[src/rtl/clk_div_ctrl.sv]
// Programmable divided-clock generator: run-time period/high-time set through a
// valid/ready config port, applied only at period boundaries, with clean start/stop.
module clk_div_ctrl #(
    parameter int CNT_W      = 16,
    parameter int DEF_PERIOD = 4,
    parameter int DEF_HIGH   = 2
) (
    input  logic             clk,
    input  logic             rst,
    input  logic             en,
    input  logic             cfg_valid,
    output logic             cfg_ready,
    input  logic [CNT_W-1:0] cfg_period,
    input  logic [CNT_W-1:0] cfg_high,
    output logic             cfg_err,
    output logic             clk_out,
    output logic             rise_pulse,
    output logic             run,
    output logic             pending,
    output logic [CNT_W-1:0] cnt
);

    typedef enum logic [1:0] {IDLE, RUN, STOP} state_t;

    localparam logic [CNT_W-1:0] ONE   = CNT_W'(1);
    localparam logic [CNT_W-1:0] TWO   = CNT_W'(2);
    localparam logic [CNT_W-1:0] DEF_P = CNT_W'(DEF_PERIOD);
    localparam logic [CNT_W-1:0] DEF_H = CNT_W'(DEF_HIGH);

    state_t           state_q, state_d;
    logic [CNT_W-1:0] cnt_q, cnt_d;
    logic [CNT_W-1:0] per_q, per_d, high_q, high_d;
    logic [CNT_W-1:0] shp_q, shp_d, shh_q, shh_d;
    logic             clk_q, clk_d, rise_q, rise_d, err_q, err_d;
    logic             pend_q, pend_d, run_q, run_d;
    logic             cfg_ok, wrap, apply;
    logic [CNT_W-1:0] cnt_inc;

    always_comb begin
        state_d = state_q;
        cnt_d   = cnt_q;
        per_d   = per_q;
        high_d  = high_q;
        shp_d   = shp_q;
        shh_d   = shh_q;
        clk_d   = clk_q;
        rise_d  = 1'b0;
        err_d   = 1'b0;
        pend_d  = pend_q;
        apply   = 1'b0;
        cnt_inc = cnt_q + ONE;
        wrap    = (cnt_q == per_q - ONE);
        cfg_ok  = (cfg_period >= TWO) && (cfg_high != '0) && (cfg_high < cfg_period);

        // Acceptance needs pend_q == 0, so it can never collide with an apply below.
        if (cfg_valid && !pend_q) begin
            if (cfg_ok) begin
                shp_d  = cfg_period;
                shh_d  = cfg_high;
                pend_d = 1'b1;
            end else begin
                err_d = 1'b1;
            end
        end

        case (state_q)
            IDLE: begin
                cnt_d = '0;
                clk_d = 1'b0;
                apply = pend_q;
                if (en) begin
                    state_d = RUN;
                    clk_d   = 1'b1;
                    rise_d  = 1'b1;
                end
            end
            RUN, STOP: begin
                state_d = en ? RUN : STOP;
                if (wrap) begin
                    cnt_d = '0;
                    apply = pend_q;
                    if (state_q == STOP && !en) begin
                        state_d = IDLE;
                        clk_d   = 1'b0;
                    end else begin
                        clk_d  = 1'b1;
                        rise_d = 1'b1;
                    end
                end else begin
                    cnt_d = cnt_inc;
                    clk_d = (cnt_inc < high_q);
                end
            end
            default: begin
                state_d = IDLE;
                cnt_d   = '0;
                clk_d   = 1'b0;
            end
        endcase

        if (apply) begin
            per_d  = shp_q;
            high_d = shh_q;
            pend_d = 1'b0;
        end
        run_d = (state_d != IDLE);
    end

    always_ff @(posedge clk or posedge rst) begin
        if (rst) begin
            state_q <= IDLE;
            cnt_q   <= '0;
            per_q   <= DEF_P;
            high_q  <= DEF_H;
            shp_q   <= DEF_P;
            shh_q   <= DEF_H;
            clk_q   <= 1'b0;
            rise_q  <= 1'b0;
            err_q   <= 1'b0;
            pend_q  <= 1'b0;
            run_q   <= 1'b0;
        end else begin
            state_q <= state_d;
            cnt_q   <= cnt_d;
            per_q   <= per_d;
            high_q  <= high_d;
            shp_q   <= shp_d;
            shh_q   <= shh_d;
            clk_q   <= clk_d;
            rise_q  <= rise_d;
            err_q   <= err_d;
            pend_q  <= pend_d;
            run_q   <= run_d;
        end
    end

    assign cfg_ready  = !pend_q;
    assign cfg_err    = err_q;
    assign clk_out    = clk_q;
    assign rise_pulse = rise_q;
    assign run        = run_q;
    assign pending    = pend_q;
    assign cnt        = cnt_q;

endmodule

[config.mk]
export PLATFORM = ihp-sg13g2
export DESIGN_NAME = clk_div_ctrl
export DESIGN_NICKNAME = d
export VERILOG_FILES = /design/src/rtl/clk_div_ctrl.sv
export SDC_FILE = /design/constraint.sdc
export NUM_CORES = 1
export LEC_CHECK = 0
export BUFFER_PORTS_ARGS = -buffer_cell sg13g2_buf_2
export CAP_MARGIN = 20
export CORE_ASPECT_RATIO = 0.75
export CORE_MARGIN = 24
export CORE_UTILIZATION = 40
export CTS_CLUSTER_SIZE = 5
export DETAILED_ROUTE_END_ITERATION = 10
export PLACE_DENSITY = 0.68
export SLEW_MARGIN = 20
export SYNTH_ARGS = -nofsm -noshare
export SYNTH_HDL_FRONTEND = slang
export SYNTH_SLANG_ARGS = --single-unit
[constraint.sdc]
create_clock -name clk -period 2.72 [get_ports clk]
set_input_delay 0.136 -clock clk [delete_from_list [all_inputs] [get_ports clk]]
set_output_delay 0.136 -clock clk [all_outputs]
set_load 0.01 [all_outputs]
==> results of run 1 <==
## layout make-up
cell class,count,area (sq um)
clock inverter,9,49.0
timing repair buffer,94,786
fill,1253,11400
inverter,32,174
clock buffer,17,749
multi-input combinational,351,4060
sequential,87,4260
## cells by family (layout without fill, tap and decap cells)
family | count (synthesis) | in the layout | share of synthesized area, %
simple gates | 188 | 188 | 19.3
flops | 87 | 87 | 47.9
mux | 72 | 72 | 14.7
compound gates | 63 | 63 | 7.09
buf+inv | 62 | 152 | 6.45
xor+xnor | 28 | 28 | 4.57
## through the flow
stage               hold WS, ps  util, %  cell area, sq um  setup slack (ps)
floorplan                   218        -              8900               871
global placement            309     43.3              9280               458
detailed placement          311     43.3              9280               325
CTS                        10.3     47.0             10100               289
global route               7.72     47.0             10100              41.4
finish                     22.8     47.0             10100               274
## critical path: stages (launching register included)
cell	delay, ps
dfrbpq_1	230
nor4_2	200
nand4_1	390
nor3_2	170
mux2_1	140
and3_1	120
nand4_1	110
nand2b_2	160
a21o_1	150
nand2b_2	150
buf_1	170
buf_1	170
mux2_1	170
## routing by layer
layer	vias to the layer above	track usage [%]	wire length, microns
Metal4	2	0.0684	395
Metal1	1966	-	-
Metal2	1720	12.3	7410
Metal5	-	0	3
Metal3	86	11.4	9180
## registers in the layout, indices dropped and copies added, names as in the netlist
name        flops
state_q         2
cnt            16
clk_out         1
shp_q          16
pending         1
per_q          16
cfg_err         1
high_q         16
shh_q          16
rise_pulse      1
run             1
## cells in the final DEF, fill, tap and decap left out, types with 7 or more instances in the layout
cell,netlist,final
a21oi_1,17,17
a221oi_1,7,7
a22oi_1,8,8
and2_1,9,9
buf_1,15,37
buf_16,3,16
buf_2,7,57
dfrbpq_1,87,87
inv_1,32,41
mux2_1,72,72
nand2_1,26,26
nand2b_1,14,14
nand3_1,9,9
nand4_1,15,15
nor2_1,47,47
nor2b_1,16,16
nor3_1,17,17
nor4_1,11,11
o21ai_1,29,29
or2_1,8,8
xnor2_1,15,15
xor2_1,13,13
## power groups by stage
stage	clock (mW)	sequential [mW]	combinational [mW]
5_1_grt	1.36	2.70	0.919
4_1_cts	1.31	2.65	0.828
6_report	1.29	2.64	0.832
3_3_place_gp	0	2.65	0.790
3_5_place_dp	0	2.67	0.823
2_1_floorplan	0	2.52	0.720
## worst max-delay path by stage
stage | cells past startpoint | end | slack, ps | from
after floorplan | 1 | cfg_err | 870 | rst
after global routing | 12 | per_q[14] | 40 | per_q[3]
final | 12 | per_q[14] | 270 | per_q[3]
after CTS | 12 | per_q[14] | 290 | per_q[3]
after global placement | 12 | per_q[9] | 460 | per_q[3]
after detailed placement | 12 | per_q[14] | 330 | per_q[3]
==> out/qor.yml, run 1 <==
outcome:
  status: "complete, but fails checks"
  violations: "max-fanout violations"
pwr:
  pwr-share-comb_pct: 17.5
  sw_frac_of_total_pct: 21.9
  p_int_mw: 3.72
  totalPowerFinal_mw: 4.76
  p_per_area_nw_per_um2: 472
  p_leak_nw: 772
  p_seq_share_pct: 55.4
  power_switching_mw: 1.04
  irDropWorstVdd_mv: 8.85
  p_clk_share_pct: 27.1
yosys:
  synth_seq_area_share_pct: 47.9
  ys.flop_type: "dfrbpq_1"
  ys_top_cells_by_area: "dfrbpq_1 (48%), mux2_1 (15%), nor2_1 (3.8%)"
  synth_top_cell_by_area: "dfrbpq_1"
  netlist-cell-type-count: 33
  synthesis.area_sq_um: 8900
  synth.top_cell.area_share_pct: 47.9
  syn_inst: 500
  synth.most_common_cell: "dfrbpq_1"
  syn_nets: 536
  synth.ff_latch_count: 87
  synth_area_per_cell_sq_um: 17.8
  synth_common_cells: "dfrbpq_1 (87), mux2_1 (72), nor2_1 (47)"
  ys_warn_count: 1
floorplan:
  tap_cells: 0
  chipWidth_microns: 220
  die_area_sq_um: 39000
  start_util_pct: 41.5
  io_pins: 58
  die_h_microns: 177
  rows: 33
  coreArea_sq_um: 21400
final_layout:
  drive_gt1_share_pct: 13.6
  n_antenna_cell: 0
  nNetsFinal: 619
  final_cells: 590
  syn_to_final_growth_pct: 13.3
clock_tree:
  cts_setup_buffers: 0
  ctsHoldBuffers: 0
  cts-buffers-inserted: 17
  cts_tree: "built"
  cts_resized: 0
  clock-root-buffer: "buf_8"
  cts_sinks: 87
  clock_latency_ps: 300
  cts_max_path_buffers: 2
  clk_pin_slew_ps: 30
  htree_levels: 4
drt:
  vias_per_cell: 6.40
  wl_mm: 17.0
  first_iter_violations: 146
  ant_nets: 0
  avgRoutedWirePerCell_microns: 28.8
  vias: 3774
  drcViolationCount: 0
  drtPass1Iterations: 4
min_path:
  holdPathStages: 2
  hp-start: "cfg_high[1]"
  hold_path.class: "input port to register"
  hold_path_end: "shh_q[1]"
setup_path:
  end_kind: "register"
  worst-r2r-cell-count: 12
  cp_max_fo: 7
  worstPathArrival_ps: 2620
  ff2ff_setup_slack_ps: 270
  timing_worst_setup_path_type: "register to register"
  required_ps: 2890
  worstSetupStartpointType: "register"
  r2r-end: "per_q[14]"
  r2r-start: "per_q[3]"
sta:
  fmax_mhz: 409
  hold_violations: 0
  setup_viol: 0
  period_share_pct: 89.9
  grt_setup_unrepaired: "false"
  maxSlewViolCount: 0
  relSlewSlack_pct: 80.7
  fin_setup_tns_ps: 0
  skew_ps: 4.13
  worst_slew_pin_slew_ps: 485
  min_period_ps: 2450
  drv_fanout: 1
flow_run:
  maxCapViolCount: 0
global_route:
  track_usage_pct: 5.93
  grt_start_max_net_pins: 17
  grt_pass1_vias: 3926
  overflow: 0
  antenna_found_initial: 0
  grt_pass1_wl_mm: 26.0
placement:
  port_buffers: 57
  gp_congestion: 0.537
  post-dp-hpwl_mm: 13.8
  dp_cells: 564
Power figures use the tool's default switching activity.
==> run 2, diff against run 1 <==
--- a/config.mk
+++ b/config.mk
@@ -8,7 +8,7 @@
 export BUFFER_PORTS_ARGS = -buffer_cell sg13g2_buf_2
 export CAP_MARGIN = 20
 export CORE_ASPECT_RATIO = 0.75
-export CORE_MARGIN = 24
+export CORE_MARGIN = 22
 export CORE_UTILIZATION = 40
 export CTS_CLUSTER_SIZE = 5
 export DETAILED_ROUTE_END_ITERATION = 10
==> out/qor.yml, run 2 (synthesis results as in run 1) <==
outcome:
  status: "complete, but fails checks"
  violations: "max-fanout violations"
sta:
  drv_fanout: 1  # unchanged
  worst_slew_pin_slew_ps: 388  # -97.3 ps
  fmax_mhz: 438  # +7.1%
  relSlewSlack_pct: 84.5  # +3.9 points
  grt_setup_unrepaired: "false"
  skew_ps: 4.59  # +0.464 ps
  setup_viol: 0  # unchanged
  maxSlewViolCount: 0  # unchanged
  min_period_ps: 2280  # -163 ps
  hold_violations: 0  # unchanged
  fin_setup_tns_ps: 0  # unchanged
  period_share_pct: 83.9  # -6.0 points
setup_path:
  worstPathArrival_ps: 2460  # -160 ps
  worstSetupStartpointType: "register"
  timing_worst_setup_path_type: "register to register"
  ff2ff_setup_slack_ps: 440  # +160 ps
  crit_slowest_cell: "nand4_1"
  worst-path-buf-inv: 1  # -1
  cp_top_family: "simple AND/OR/NAND/NOR gates"
  required_ps: 2900  # about the same
  end_kind: "register"
  r2r-end: "per_q[6]"
  crit_chain: "nor4_2 -> nand4_1 -> nor3_2 -> mux2_1 -> and3_1 -> nand4_1 -> nand2b_2 -> a21o_1 -> nand2b_2 -> buf_1 -> mux2_1"
  cp_max_fo: 8  # +1
  crit_path_max_incr_delay_ps: 370  # -20 ps
  worst-r2r-cell-count: 11  # -1
  r2r-start: "per_q[3]"
global_route:
  antenna_found_initial: 0  # unchanged
  grt_start_max_net_pins: 17  # unchanged
  grt_pass1_wl_mm: 26.3  # +0.94%
  track_usage_pct: 6.10  # +0.17 points
  grt_pass1_vias: 3992  # +1.7%
  overflow: 0  # unchanged
pwr:
  p_per_area_nw_per_um2: 472  # -0.10%
  irDropWorstVdd_mv: 4.22  # -52%
  p_leak_nw: 774  # +0.28%
  power_switching_mw: 1.04  # -0.39%
  sw_frac_of_total_pct: 21.8  # -0.067 points
  pwr-share-comb_pct: 17.3  # -0.2 points
  p_int_mw: 3.72  # about the same
  p_seq_share_pct: 55.6  # +0.2 points
  p_clk_share_pct: 27.2  # about the same
drt:
  vias: 3757  # -0.45%
  ant_nets: 0  # unchanged
  first_iter_violations: 169  # +16%
  wl_mm: 16.9  # -0.33%
  avgRoutedWirePerCell_microns: 28.8  # -0.16%
  drtPass1Iterations: 4  # unchanged
  vias_per_cell: 6.38  # -0.28%
  drcViolationCount: 0  # unchanged
final_layout:
  final_cells: 589  # -0.17%
  drive_gt1_share_pct: 13.6  # +0.023 points
  final_cell_mix: "dfrbpq_1 (87), mux2_1 (72), buf_2 (57)"
  nNetsFinal: 618  # -0.16%
  syn_to_final_growth_pct: 13.3  # about the same
  final_common_cell: "dfrbpq_1"
  n_antenna_cell: 0  # unchanged
min_path:
  hold_path_end: "state_q[0]"
  hp-start: "en"
  hold_path.class: "input port to register"
  holdPathStages: 3  # +1
floorplan:
  die_area_sq_um: 37400  # -4.0%
  coreArea_sq_um: 21400  # unchanged
  start_util_pct: 41.5  # unchanged
  io_pins: 58  # unchanged
  chipWidth_microns: 216  # -1.8%
  die_h_microns: 173  # -2.3%
  tap_cells: 0  # unchanged
  rows: 33  # unchanged
clock_tree:
  htree_levels: 4  # unchanged
  cts_max_path_buffers: 2  # unchanged
  cts_setup_buffers: 0  # unchanged
  cts_tree: "built"
  clock_latency_ps: 300  # about the same
  clock-root-buffer: "buf_8"
  cts-buffers-inserted: 17  # unchanged
  clk_pin_slew_ps: 30  # about the same
  cts_sinks: 87  # unchanged
flow_run:
  maxCapViolCount: 0  # unchanged
placement:
  port_buffers: 57  # unchanged
  dp_cells: 562  # -0.35%
  gp_congestion: 0.526  # -2.1%
  post-dp-hpwl_mm: 13.7  # -0.44%
==> run 2: cell types whose count changed in the layout (fill, tap and decap cells not counted), sizes merged <==
cell         previous run  this run
dlygate4sd3             0         1
buf                   111       109
==> run 2: worst min-delay path: cells and delay by family <==
family | cells | cell delay [ps]
buffers and inverters | 2 | 110
and+or+nand+nor | 1 | 50
==> run 2: repair_timing <==
action	CTS	global route
hold endpoints to repair	1	0
setup endpoints to repair	0	0
hold buffers	1	0
gates resized for setup	0	0
==> run 2: power by group through the flow <==
stage,logic [mW],registers (mW),clock network [mW]
after floorplan,0.720,2.52,0
after global placement,0.783,2.65,0
after detailed placement,0.816,2.67,0
after CTS,0.822,2.66,1.31
after global routing,0.908,2.70,1.35
final,0.822,2.64,1.29
==> run 2: through the flow <==
step / utilization, % / power (mW) / setup slack (ps) / cell area (sq um) / hold WS (ps)
after CTS: 47.0 / 4.79 / 421 / 10100 / 15.8
after detailed placement: 43.2 / 3.49 / 445 / 9270 / 311
after global placement: 43.2 / 3.44 / 509 / 9270 / 306
final: 47.0 / 4.76 / 437 / 10100 / 29.6
after global routing: 47.0 / 4.97 / 216 / 10100 / 22.8
after floorplan: - / 3.24 / 871 / 8900 / 218
==> run 2: how the worst max path moves through the flow <==
stage                     startpoint         to  slack (ps)  cells past startpoint
after floorplan                  rst    cfg_err         870                      1
after global placement      per_q[3]   per_q[1]         510                     11
after detailed placement    per_q[3]  high_q[0]         450                     11
after CTS                   per_q[3]   per_q[6]         420                     11
after global routing        per_q[3]  high_q[0]         220                     11
final                       per_q[3]   per_q[6]         440                     11
==> run 2: per-layer routing <==
metal,up-vias,wire [microns],global-route usage (%)
Metal2,1696,7300,12.4
Metal5,-,0,0
Metal3,90,9170,11.8
Metal4,2,464,0.141
Metal1,1969,-,-
==> run 2: layout make-up <==
type,count,area (sq um)
Multi-Input combinational cell,351,4060
Fill cell,1234,11400
Clock buffer,17,749
Inverter,32,174
Sequential cell,87,4260
Timing Repair Buffer,93,787
Clock inverter,9,49.0
